File: src/rtl/qdiv_f_seq.sv
// Iterative IEEE 754 single-precision divider (result = a / b).
// Produces one restoring-division quotient bit per clock and takes one operation
// at a time over a valid/ready handshake. Rounding truncates toward zero, and
// subnormal operands and results are flushed to zero.
//
// Handshake: an operation is taken on the rising edge where valid_i && ready_o.
// ready_o is high only in IDLE. valid_i seen while busy is ignored and nothing
// is queued. valid_o is a one-cycle pulse in DONE, and result_o/div_by_zero_o
// are valid with that pulse. They hold their value until the next DONE.
module qdiv_f_seq #(
  parameter int I    = 9,
  parameter int F    = 23,
  parameter int BIAS = 127
) (
  input  logic           clk_i,
  input  logic           rst_i,
  input  logic           valid_i,
  output logic           ready_o,
  input  logic [I+F-1:0] a_i,
  input  logic [I+F-1:0] b_i,
  output logic           valid_o,
  output logic [I+F-1:0] result_o,
  output logic           div_by_zero_o,
  output logic [2:0]     dbg_state
);

  localparam int W     = I + F;       // word width
  localparam int EW    = I - 1;       // exponent field width
  localparam int MW    = F + 1;       // mantissa width with hidden one
  localparam int RW    = F + 2;       // remainder / quotient width
  localparam int EXW   = EW + 2;      // signed exponent working width
  localparam int NITER = F + 2;       // quotient bits produced
  localparam int CW    = $clog2(NITER + 1);
  localparam int EMAX  = (1 << EW) - 1;

  typedef enum logic [2:0] {
    S_IDLE  = 3'd0,
    S_CHECK = 3'd1,
    S_DIV   = 3'd2,
    S_NORM  = 3'd3,
    S_DONE  = 3'd4
  } state_t;

  state_t          state;
  logic [W-1:0]    a_q;
  logic [W-1:0]    b_q;
  logic [RW-1:0]   rem;
  logic [RW-1:0]   quo;
  logic [CW-1:0]   cnt;
  logic            sign_q;

  // Field decode of the captured operands
  logic            sa, sb;
  logic [EW-1:0]   ea, eb;
  logic [F-1:0]    fa, fb;
  logic            a_zero, b_zero, a_inf, b_inf, a_nan, b_nan;

  // Division step and normalisation results
  logic            rem_ge;
  logic [RW-1:0]   rem_sub;
  logic [RW-1:0]   rem_next;
  logic [F-1:0]    frac_n;
  logic signed [EXW-1:0] e_norm;
  logic [W-1:0]    norm_result;

  // Special-case classification
  logic            is_special;
  logic [W-1:0]    special_result;
  logic            special_dbz;

  localparam logic [W-1:0] QNAN = {1'b0, {EW{1'b1}}, 1'b1, {(F-1){1'b0}}};

  assign dbg_state = state;

  // Operand field decode and class flags; an all-zero exponent means zero
  always_comb begin
    sa     = a_q[W-1];
    sb     = b_q[W-1];
    ea     = a_q[W-2:F];
    eb     = b_q[W-2:F];
    fa     = a_q[F-1:0];
    fb     = b_q[F-1:0];
    a_zero = (ea == '0);
    b_zero = (eb == '0);
    a_inf  = (ea == {EW{1'b1}}) && (fa == '0);
    b_inf  = (eb == {EW{1'b1}}) && (fb == '0);
    a_nan  = (ea == {EW{1'b1}}) && (fa != '0);
    b_nan  = (eb == {EW{1'b1}}) && (fb != '0);
  end

  // Special-case result selection, highest priority first
  always_comb begin
    is_special     = 1'b1;
    special_result = '0;
    special_dbz    = 1'b0;
    if (a_nan || b_nan || (a_zero && b_zero) || (a_inf && b_inf)) begin
      special_result = QNAN;
    end else if (a_inf) begin
      special_result = {sa ^ sb, {EW{1'b1}}, {F{1'b0}}};
    end else if (b_zero) begin
      special_result = {sa ^ sb, {EW{1'b1}}, {F{1'b0}}};
      special_dbz    = 1'b1;
    end else if (a_zero || b_inf) begin
      special_result = {sa ^ sb, {(W-1){1'b0}}};
    end else begin
      is_special = 1'b0;
    end
  end

  // One restoring step: subtract the divisor when it fits, then shift left
  always_comb begin
    rem_ge   = (rem >= {1'b0, 1'b1, fb});
    rem_sub  = rem_ge ? (rem - {1'b0, 1'b1, fb}) : rem;
    rem_next = {rem_sub[RW-2:0], 1'b0};
  end

  // Normalise the quotient, rebias the exponent and clamp overflow/underflow
  always_comb begin
    frac_n = quo[RW-1] ? quo[RW-2:1] : quo[RW-3:0];
    e_norm = EXW'({2'b00, ea}) - EXW'({2'b00, eb}) + EXW'(BIAS)
           - EXW'(quo[RW-1] ? 0 : 1);
    if (e_norm >= $signed(EXW'(EMAX))) begin
      norm_result = {sign_q, {EW{1'b1}}, {F{1'b0}}};
    end else if (e_norm <= $signed(EXW'(0))) begin
      norm_result = {sign_q, {(W-1){1'b0}}};
    end else begin
      norm_result = {sign_q, e_norm[EW-1:0], frac_n};
    end
  end

  // Control FSM with registered handshake and result outputs
  always_ff @(posedge clk_i) begin
    if (rst_i) begin
      state         <= S_IDLE;
      ready_o       <= 1'b1;
      valid_o       <= 1'b0;
      result_o      <= '0;
      div_by_zero_o <= 1'b0;
      a_q           <= '0;
      b_q           <= '0;
      rem           <= '0;
      quo           <= '0;
      cnt           <= '0;
      sign_q        <= 1'b0;
    end else begin
      valid_o <= 1'b0;
      case (state)
        S_IDLE: begin
          if (valid_i) begin
            a_q     <= a_i;
            b_q     <= b_i;
            ready_o <= 1'b0;
            state   <= S_CHECK;
          end
        end
        S_CHECK: begin
          sign_q <= sa ^ sb;
          if (is_special) begin
            result_o      <= special_result;
            div_by_zero_o <= special_dbz;
            valid_o       <= 1'b1;
            state         <= S_DONE;
          end else begin
            rem   <= {1'b0, 1'b1, fa};
            quo   <= '0;
            cnt   <= '0;
            state <= S_DIV;
          end
        end
        S_DIV: begin
          rem <= rem_next;
          quo <= {quo[RW-2:0], rem_ge};
          cnt <= cnt + 1'b1;
          if (cnt == CW'(NITER - 1)) begin
            state <= S_NORM;
          end
        end
        S_NORM: begin
          result_o      <= norm_result;
          div_by_zero_o <= 1'b0;
          valid_o       <= 1'b1;
          state         <= S_DONE;
        end
        S_DONE: begin
          ready_o <= 1'b1;
          state   <= S_IDLE;
        end
        default: begin
          ready_o <= 1'b1;
          state   <= S_IDLE;
        end
      endcase
    end
  end

endmodule

File: config.mk
export PLATFORM = asap7
export DESIGN_NAME = qdiv_f_seq
export DESIGN_NICKNAME = d
export VERILOG_FILES = /design/src/rtl/qdiv_f_seq.sv
export SDC_FILE = /design/constraint.sdc
export NUM_CORES = 1
export LEC_CHECK = 0
export ABC_AREA = 1
export BUFFER_PORTS_ARGS = -buffer_cell BUFx2_ASAP7_75t_R
export CAP_MARGIN = 0
export CORE_ASPECT_RATIO = 1.2
export CORE_MARGIN = 1
export CORE_UTILIZATION = 35
export CORNER = BC
export DETAILED_ROUTE_END_ITERATION = 8
export GPL_TIMING_DRIVEN = 0
export PLACE_DENSITY_LB_ADDON = 0.3
export SYNTH_ARGS = -nofsm -noshare
export SYNTH_HDL_FRONTEND = slang
export SYNTH_SLANG_ARGS = --single-unit
export TNS_END_PERCENT = 10
File: constraint.sdc
# times in ps, capacitances in fF
create_clock -name clk_i -period 410 [get_ports clk_i]
set_clock_uncertainty 15 [all_clocks]
set_input_delay 20.5 -clock clk_i [delete_from_list [all_inputs] [get_ports clk_i]]
set_output_delay 20.5 -clock clk_i [all_outputs]
set_load 2 [all_outputs]
Word-level counts from Yosys, hierarchy flattened
Cells that the tools add are included.
{"block": "word_totals", "memories": 0, "reg_bits": 158, "romBits": 0, "latchBits": 0, "word_cells": 90, "ram_bits": 0}
{"block": "op_classes", "bitwise_logic": 2, "addsub": 5, "mul": 0, "n_reduce_logical": 25, "n_eq_ne": 10, "n_mux": 34, "shift": 0, "div": 0, "n_lt_le_gt_ge": 3}
{"cell": "2-to-1 mux 32 bit", "count": 5}
{"cell": "case mux 25 bit (2 select lines)", "count": 2}
{"cell": "case mux 32 bit (2 select lines)", "count": 1}
{"cell": "2-to-1 mux 31 bit", "count": 2}
{"cell": "2-to-1 mux 25 bit", "count": 2}
{"cell": "zero test 23 bit", "count": 2}
{"cell": "nonzero test 23 bit", "count": 2}
{"cell": "greater-or-equal comparator 25 x 24 -> 1 bit", "count": 1}
{"cell": "2-to-1 mux 24 bit", "count": 1}
{"cell": "subtractor 24 bit", "count": 1}
{"cell": "2-to-1 mux 23 bit", "count": 1}
{"cell": "equality test 8 bit (second input constant)", "count": 2}
{"cell": "zero test 8 bit", "count": 2}
{"cell": "case mux 3 bit (4 select lines)", "count": 1}
{"cell": "2-to-1 mux 1 bit", "count": 11}
{"cell": "adder 9 x 8 -> 10 bit (second input constant)", "count": 1}
{"cell": "greater-or-equal comparator 10 x 9 -> 1 bit (second input constant)", "count": 1}
{"cell": "<= comparator 10 x 1 -> 1 bit (second input constant)", "count": 1}
{"cell": "case mux 5 bit (2 select lines)", "count": 1}
{"cell": "AND reduction 2 bit", "count": 5}
{"cell": "subtractor 10 x 1 -> 10 bit", "count": 1}
{"cell": "2-to-1 mux 3 bit", "count": 3}
{"cell": "subtractor 8 x 8 -> 9 bit", "count": 1}
{"cell": "!= test 2 bit (second input constant)", "count": 4}
{"cell": "13 further kinds", "count": 25}

Longest topological paths before layout
Gate-level depths: netlist of the first run.
{"block": "logic_depth", "ltp_word": 9, "mapped_depth": 20, "mapped_depth_nobuf": 19}

Least setup slack after synthesis of the first run
No wires, ideal clock.
{"block": "synth_timing", "path_type": "register to register", "startpoint": "register rem[0]", "endpoint": "register rem[13]", "arrival_ps": 306.0, "period_less_slack_ps": 330.3, "setup_slack_ps": 79.7, "path_stages_with_launch": 21, "path_cell_list": "DFFHQNx1 INVx1 NOR2x1 FAx1 INVx1 FAx1 INVx1 NOR2x1 OAI21x1 OAI21x1 NAND2x1 NAND2x1 INVx2 NOR2x1 INVx1 NAND2x2 BUFx6f NOR2x1 AO21x1 AOI21x1 NOR2x1"}
{"block": "synth_between", "elab_chain_len": 3, "word_cells_on_any_way": 4, "classes_between": "1 x add/sub; 1 x order compare; 2 x mux"}
{"element": "start, declared", "line_no": "47", "text": "logic [RW-1:0] rem;"}
{"element": "start signal, assigned", "line_no": "164", "text": "rem <= {1'b0, 1'b1, fa};"}
{"element": "start signal, assigned", "line_no": "171", "text": "rem <= rem_next;"}
{"element": "subtractor 24 bit or greater-or-equal comparator 25 x 24 -> 1 bit (tied branches)", "line_no": "113, 112"}
{"element": "2-to-1 mux 24 bit (*)", "line_no": "113", "text": "rem_sub = rem_ge ? (rem - {1'b0, 1'b1, fb}) : rem;"}
{"element": "case mux 25 bit (2 select lines) (*)", "line_no": "147", "text": "case (state)"}
Mark *: on every way between the ends. The rest lies on a longest branch, timed or not.
A chain may end at the register's enable or synchronous reset.

Worst setup path in the final report of the first run
{"block": "layout_timing", "startpoint": "register rem[0]", "endpoint": "register rem[22]"}
The elaborated chain is that of the path after synthesis.

==> impl_metrics.toml, run 1 <==
[synth]
ys_ff_latch = 158
async_flop_share = 0
post_synth.cell_area_avg_sq_um = 0.120
yosys_warnings = 1
synth_cells = 1243
syn-cell-area_sq_um = 150
synth_cell_types = 37
synth_nets = 1313
ys.flop_type = "DFFHQNx1"
synth-seq-area-share = 0.308

[critical_path]
endpoint_kind = "register"
crit_path_max_incr_delay_ps = 40
cp_max_fo = 10
crit_type = "reg -> reg"
reg2reg_slack_ps = 51
start_kind = "register"
crit_path_top_delay_cell = "DFFHQNx1"
required_ps = 443
crit_top_cell = "INVx1"
arrival_ps = 391
cp_cell_sequence = "INVx1 > NOR2x1 > FAx1 > INVx1 > FAx1 > INVx1 > NOR2x1 > OAI21x1 > OAI21x1 > NAND2x1 > NAND2x1 > INVx2 > NOR2x1 > INVx1 > NAND2x2 > BUFx3 > OA21x2 > OAI21x1 > AOI21x1"

[placed_design]
place.gp.congestion = 0.543
dpl.cell_count = 1513
dp_hpwl_um = 2600
port_buffers = 104

[sta]
timing.fmax_ghz = 2.79
fin_crit_ps = 359
hold_violations = 0
tightestPinTransition_ps = 61.7
fin_setup_tns_ps = 0
finalSetupViolations = 0
fin_crit_sh = 0.875
rsz0062_at_grt = "false"
slew_headroom = 0.807
drv_slew = 0

[route]
drtAntennaViolNets = 0
drt-initial-drc-count = 171
drc = 0
dr.pass1.iters = 4
wl_um = 3380
num_vias = 11400
routed_via_density = 6.35
wl_per_cell_um = 1.88

[global_route]
grt_pass1_vias = 11100
grt_overflow = 0
grt_start_max_net_pins = 17
grt_usage = 0.0813
grt_pass1_wl_um = 5370

[layout]
diodes = 0
utilization = 0.447
syn_to_final_growth_pct = 26.1
final_cell_mix = "BUFx2 (397), NAND2x1 (169), INVx1 (160)"
drive_above_1_share = 0.412
layout_commonest_cell = "BUFx2"
nNetsFinal = 1684
fin_cells = 1793

[floorplan]
pin_count = 105
dieArea_sq_um = 515
die_x_um = 20.9
fp.dieH_um = 24.7
core-area_sq_um = 422
rows = 83
start_util = 0.355

[min_path]
hold_path_class = "in -> reg"

[clock_network]
clk_pin_slew_ps = 13
cts_tree = "done"
cts_setup_buffers = 0
htree_num_levels = 4
clkLatencyLatePin_ps = 61
clock_path_buffers = 2
clock_sinks = 158
cts_buffers = 17
cts-resized-gates = 0
root_buffer = "BUFx8"

[run]
cap_violations = 0

[pwr]
ir_worst_vdd_mv = 6.21
power_density_nw_per_um2 = 24700
p_leak_nw = 125
p_total_w = 0.00466

[status]
outcome = "finished clean"
-- synth_stat cells, types with 25 or more instances --
cell,number,share of area
AND2x2,30,0.018
AO21x1,89,0.052
AOI21x1,91,0.071
AOI22x1,25,0.024
BUFx2,44,0.021
DFFHQNx1,158,0.31
INVx1,160,0.047
NAND2x1,169,0.099
NOR2x1,146,0.085
OA211x2,67,0.052
OA21x2,27,0.018
OAI21x1,53,0.041
XOR2x2,33,0.035
-- stage by stage --
stage | instance area (sq um) | worst slack (ps) | hold slack [ps]
2_1_floorplan | 150 | 79.7 | 16.6
3_3_place_gp | 162 | 55.4 | 26.4
3_5_place_dp | 162 | 55.1 | 27.8
4_1_cts | 189 | 50.7 | 0.339
5_1_grt | 189 | 33.7 | 0.0832
6_report | 189 | 51.4 | 2.10
-- state kept, by name, indices dropped and copies added, names as in the netlist --
| register | count |
|---|---|
| a_q | 32 |
| b_q | 32 |
| result_o | 32 |
| quo | 25 |
| rem | 25 |
| cnt | 5 |
| dbg_state | 3 |
| div_by_zero_o | 1 |
| ready_o | 1 |
| sign_q | 1 |
| valid_o | 1 |
-- timing repair --
item,CTS,global route
hold endpoints to repair,105,1
hold buffers,247,1
endpoints found under the setup margin,0,0
-- critical path, delay by kind of cell, from the launching register on --
family	cells	cell delay, ps
adders and majority gates	2	38
DFF	1	40
buffers and inverters	6	94
AOI/OAI and AO/OA	5	71
and+or+nand+nor	6	82
-- power by group --
| group | total [W] | switching, W | internal [W] |
|---|---|---|---|
| Combinational | 0.00281 | 0.00154 | 0.00127 |
| Sequential | 0.00101 | 0.000164 | 0.000844 |
| Clock | 0.000843 | 0.000284 | 0.000559 |
| Total | 0.00466 | 0.00199 | 0.00267 |
-- cell families (layout without fill, tap and decap cells) --
family | count (synthesis) | count (layout) | synth area share
adder cells (fa/ha/maj) | 10 | 10 | 0.0102
XOR/XNOR | 58 | 58 | 0.0624
AND/OR/NAND/NOR | 426 | 426 | 0.267
AO/OA/AOI/OAI | 354 | 354 | 0.261
buffers and inverters | 237 | 621 | 0.0919
flip-flops | 158 | 158 | 0.308
-- final cells by class --
cell class / instances / area, sq um
well taps: 166 / 4.84
repair buffers: 352 / 25.7
multi-input cells: 848 / 89.9
plain buffers: 70 / 6.33
inverters: 167 / 7.44
clock buffers: 26 / 7.83
clock inverters: 6 / 0.787
fillers: 2143 / 233
flip-flops and latches: 158 / 46.1
-- layer usage --
layer  global-route usage  wire length (um)  vias to the layer above
M7                      0                 0                        -
M6                      0                 0                        0
M5                 0.0186                77                        0
M4                 0.0184               166                       74
M3                  0.184              1820                      377
M2                  0.170              1310                     6173
M1                      -                 -                     4770
-- worst paths after layout --
kind,cells past startpoint,startpoint,to
setup reg to reg,19,rem[0],rem[22]
setup / recovery,19,rem[0],rem[22]
hold / removal,5,b_i[25],b_q[25]
hold reg to reg,2,cnt[4],cnt[4]
(Power assumes the default switching activity.)
==> run 2, diff against run 1 <==
Settings changed: ABC_AREA 1 to default.
==> run 2 against run 1 <==
Against the previous run: fmax shrank 7.1%; flip-flop and latch count unchanged; synthesized cell count down 15%; power is 49% lower; utilization increased by 0.94 points; worst setup slack worse by 27 ps; critical endpoint is now rem[14]; largest power group unchanged.
==> impl_metrics.toml, run 2 <==
[status]
outcome = "finished clean"

[sta]
fin_setup_tns_ps = 0
rsz0062_at_grt = "false"
tightestPinTransition_ps = 71.7
timing.fmax_ghz = 2.59
slew_headroom = 0.776
hold_violations = 0
fin_crit_ps = 386
drv_slew = 0
fin_crit_sh = 0.942
finalSetupViolations = 0

[synth]
ys.flop_type = "DFFHQNx1"
async_flop_share = 0
synth_most_common_cell = "DFFHQNx1"
synth_cells = 1060
synthTopCellsByArea = "DFFHQNx1 (34%), NAND2x1 (8.4%), OA211x2 (7.5%)"
ys_ff_latch = 158
syn-cell-area_sq_um = 135
synth-seq-area-share = 0.341
synth_top_area_share = 0.341
synth_nets = 1130
post_synth.cell_area_avg_sq_um = 0.128
synth_cell_types = 43
yosys-top-cells-count = "DFFHQNx1 (158), NAND2x1 (130), INVx1 (113)"
yosys.area.top_type = "DFFHQNx1"
yosys_warnings = 1

[critical_path]
cp_cell_sequence = "INVx1 > AND2x2 > FAx1 > INVx1 > FAx1 > MAJx2 > OA211x2 > OAI21x1 > AO21x1 > AO21x1 > NAND2x1 > BUFx3 > AND2x2 > XNOR2x2 > AOI21x1"
crit_path_max_incr_delay_ps = 43
start_kind = "register"
required_ps = 440
endpoint_kind = "register"
crit_type = "reg -> reg"
cp_max_fo = 10
reg2regPathDepth = 15
arrival_ps = 416
crit_path_top_delay_cell = "DFFHQNx1"

[pwr]
ir_worst_vdd_mv = 5.72
power_density_nw_per_um2 = 13800
p_leak_nw = 115

[route]
routed_via_density = 6.80
drc = 0
num_vias = 10800
m2_length_um = 1350
drt-initial-drc-count = 225
wl_per_cell_um = 2.05
wl_um = 3280
dr.pass1.iters = 4
m4_length_um = 176
drtAntennaViolNets = 0
m3WireLength_um = 1690

[min_path]
hold_path_class = "in -> reg"
whs_path_depth = 5

[clock_network]
root_buffer = "BUFx8"
cts_setup_buffers = 0
cts_buffers = 17
htree_num_levels = 4
clkLatencyLatePin_ps = 66
clock_sinks = 158
cts_tree = "done"
clk_pin_slew_ps = 11
clock_path_buffers = 2

[floorplan]
fp.dieH_um = 23.5
dieArea_sq_um = 469
pin_count = 105
start_util = 0.355
die_x_um = 19.9
rows = 79
core-area_sq_um = 381

[layout]
final_cell_mix = "BUFx2 (405), DFFHQNx1 (158), NAND2x1 (130)"
drive_above_1_share = 0.507
layout_commonest_cell = "BUFx2"
diodes = 0
largestRegisters = "a_q: 32 flops, b_q: 32 flops, result_o: 32 flops"
utilization = 0.457
nNetsFinal = 1495
syn_to_final_growth_pct = 28.8
final_area_sq_um = 174

[global_route]
grt_pass1_wl_um = 5130
grt_overflow = 0
grt_usage = 0.0856
grt_start_max_net_pins = 17
grt_pass1_vias = 10200

[run]
cap_violations = 0

[placed_design]
port_buffers = 104
dp_hpwl_um = 2420
place.gp.congestion = 0.568
dpl_cell_area_sq_um = 147
[run 2: cell types whose count changed after synthesis, sizes merged, moves of 36 or more]
| cell | delta |
|---|---|
| NAND2 | -44 |
| INV | -48 |
| AOI21 | -66 |
| OAI21 | -39 |
| NOR2 | -130 |
| XNOR2 | +36 |
[run 2: power by group]
group	switching, W	internal, W	total (W)
registers	0.0000657	0.000662	0.000728
logic	0.000389	0.000473	0.000862
clock network	0.000303	0.000506	0.000809
[run 2: critical path: cells and delay by family, from the launching register on]
kind,cells,cell delay [ps]
xor+xnor,1,25
flops,1,43
fa+ha+maj,3,75
buf+inv,3,52
compound gates,5,85
simple gates,3,69
[run 2: layout make-up]
cell class              count  area (sq um)
fillers                  1993           207
multi-input cells         715          78.3
flip-flops and latches    158          46.1
repair buffers            346          25.2
clock buffers              22          6.85
plain buffers              68          5.47
inverters                 119          5.32
well taps                 158          4.61
clock inverters            10          2.23
[run 2: routing by layer]
metal | GRT usage | vias to the layer above | share of wire
M7 | 0 | - | 0
M6 | 0 | 0 | 0
M5 | 0.0180 | 0 | 0.019
M4 | 0.0173 | 66 | 0.054
M3 | 0.184 | 422 | 0.51
M2 | 0.195 | 5943 | 0.41
M1 | - | 4417 | -
[run 2: metrics by stage]
step | hold WS (ps) | setup WS, ps | cells | power [W]
6_report | 2.65 | 24.0 | 1596 | 0.00240
5_1_grt | 0.874 | 11.3 | 1596 | 0.00246
4_1_cts | 0.609 | 28.0 | 1592 | 0.00240
3_5_place_dp | 23.1 | 29.6 | 1322 | 0.00154
3_3_place_gp | 23.0 | 29.2 | 1322 | 0.00153
2_1_floorplan | 4.27 | 53.8 | 1060 | 0.00143
[run 2: cell families after synthesis]
family | synth area share
AO/OA/AOI/OAI | 0.258
XOR/XNOR | 0.0798
adder cells (fa/ha/maj) | 0.0171
buffers and inverters | 0.0798
flip-flops | 0.341
AND/OR/NAND/NOR | 0.224
[run 2: repair_timing]
| item | CTS | global route |
|---|---|---|
| setup endpoints to repair | 0 | 0 |
| endpoints found under the hold margin | 80 | 4 |
| resized for setup | 0 | 0 |
| hold buffers | 238 | 4 |
[run 2: worst paths after layout]
check                                  start            to  slack (ps)
worst min register to register  result_o[16]  result_o[16]          29
worst max-delay path                  b_q[0]       rem[14]          24
worst max register to register        b_q[0]       rem[14]          24
worst min-delay path                  a_i[1]        a_q[1]           3
==> run 3, diff against run 2 <==
Clock period 410 ps to 500 ps, I/O delays scaled along.
==> run 3 against run 2 <==
Against the previous run: die area did not move; routed wire length fell by 1.0%; sequential power fell by 18%; clock power fell by 18%; largest cell class unchanged.
==> impl_metrics.toml, run 3 (synthesized netlist as in run 2, its figures left out) <==
[status]
outcome = "finished clean"

[floorplan]
pin_count = 105
fp.dieH_um = 23.5
die_x_um = 19.9
rows = 79
start_util = 0.355
core-area_sq_um = 381
dieArea_sq_um = 469

[layout]
nNetsFinal = 1451
syn_to_final_growth_pct = 26.4
multi_input_area_sq_um = 78.3
drive_above_1_share = 0.491
diodes = 0
register_area_sq_um = 46.1
fillers = 2019
final_cell_mix = "BUFx2 (361), DFFHQNx1 (158), NAND2x1 (130)"
final_area_sq_um = 171
largestRegisters = "a_q: 32 flops, b_q: 32 flops, result_o: 32 flops"
layout_commonest_cell = "BUFx2"

[route]
num_vias = 10700
drc = 0
m4_length_um = 181
wl_um = 3240
m2_length_um = 1350
dr.pass1.iters = 4
drtAntennaViolNets = 0
wl_per_cell_um = 2.09
routed_via_density = 6.90
m3WireLength_um = 1650
drt-initial-drc-count = 188

[clock_network]
clock_sinks = 158
cts-resized-gates = 0
cts_tree = "done"
clkLatencyLatePin_ps = 65
root_buffer = "BUFx8"
cts_setup_buffers = 0
htree_num_levels = 4
cts_buffers = 17
clk_pin_slew_ps = 12
clock_path_buffers = 2

[sta]
timing.fmax_ghz = 2.59
hold_violations = 0
tightestPinTransition_ps = 71.7
finalSetupViolations = 0
fin_setup_tns_ps = 0
rsz0062_at_grt = "false"
slew_headroom = 0.776
drv_slew = 0
fin_crit_sh = 0.772
fin_crit_ps = 386
worst_slack_ps = 114

[pwr]
ir_worst_vdd_mv = 4.69
power_density_nw_per_um2 = 11500
p_leak_nw = 113
p_total_w = 0.00196

[placed_design]
place.gp.congestion = 0.568
dpl_cell_area_sq_um = 147
post-place-ws_ps = 120
port_buffers = 104
dp_hpwl_um = 2420

[critical_path]
crit_type = "reg -> reg"
endpoint_kind = "register"
crit_path_start = "b_q[0]"
reg2reg_from = "b_q[0]"
arrival_ps = 416
required_ps = 530
start_kind = "register"
cp_max_fo = 10

[global_route]
grt_pass1_vias = 10100
grt_usage = 0.0845
grt_start_max_net_pins = 17
grt_overflow = 0
grt_pass1_wl_um = 5060

[run]
cap_violations = 0

[min_path]
hold_path_class = "in -> reg"
min_from = "a_i[4]"
==> run 3: cell types whose count changed in the layout (fill, tap and decap cells not counted) <==
cell	before	now
BUFx2	405	361
==> run 3: worst paths after layout <==
kind | endpoint | slack [ps] | cells after the start
worst max-delay path | rem[14] | 114 | 15
worst min-delay path | a_q[4] | 2 | 5
worst max register to register | rem[14] | 114 | 15
worst min register to register | result_o[16] | 29 | 2
==> run 3: report_power, final <==
group | switching [W] | internal [W] | leakage (nW)
Sequential | 0.0000538 | 0.000543 | 25.7
Combinational | 0.000317 | 0.000382 | 79.6
Clock | 0.000249 | 0.000414 | 7.91
Total | 0.000620 | 0.00134 | 113
==> run 3: final cells by class <==
class	count	share of cell area
timing repair buffer	302	0.129
multi-input combinational	715	0.458
clock buffer	22	0.0401
buffer	68	0.0320
tap	158	0.0270
clock inverter	10	0.0131
sequential	158	0.270
inverter	119	0.0311
==> run 3: what timing repair did <==
action / 4_1_cts / 5_1_grt
endpoints found under the hold margin: 78 / 0
endpoints found under the setup margin: 0 / 0
hold buffers: 198 / 0
==> run 3: stage by stage <==
stage	instances	utilization	hold slack, ps
3_5_place_dp	1322	0.387	27.6
6_report	1552	0.448	2.39
3_3_place_gp	1322	0.387	27.5
4_1_cts	1552	0.448	1.09
2_1_floorplan	1060	-	8.77
5_1_grt	1552	0.448	0.622
==> run 3: layer usage <==
metal | vias to the layer above | part of all wire | track usage
M3 | 439 | 0.51 | 0.179
M7 | - | 0 | 0
M4 | 65 | 0.056 | 0.0172
M6 | 0 | 0 | 0
M2 | 5870 | 0.42 | 0.194
M1 | 4329 | - | -
M5 | 2 | 0.019 | 0.0180
==> run 3: critical path: stages, from the launching register on <==
cell      delay [ps]
DFFHQNx1          44
INVx1             10
AND2x2            17
FAx1              22
INVx1             14
FAx1              28
MAJx2             24
OA211x2           23
OAI21x1            9
AO21x1            16
AO21x1            30
NAND2x1           35
BUFx3             28
AND2x2            18
XNOR2x2           25
AOI21x1            8
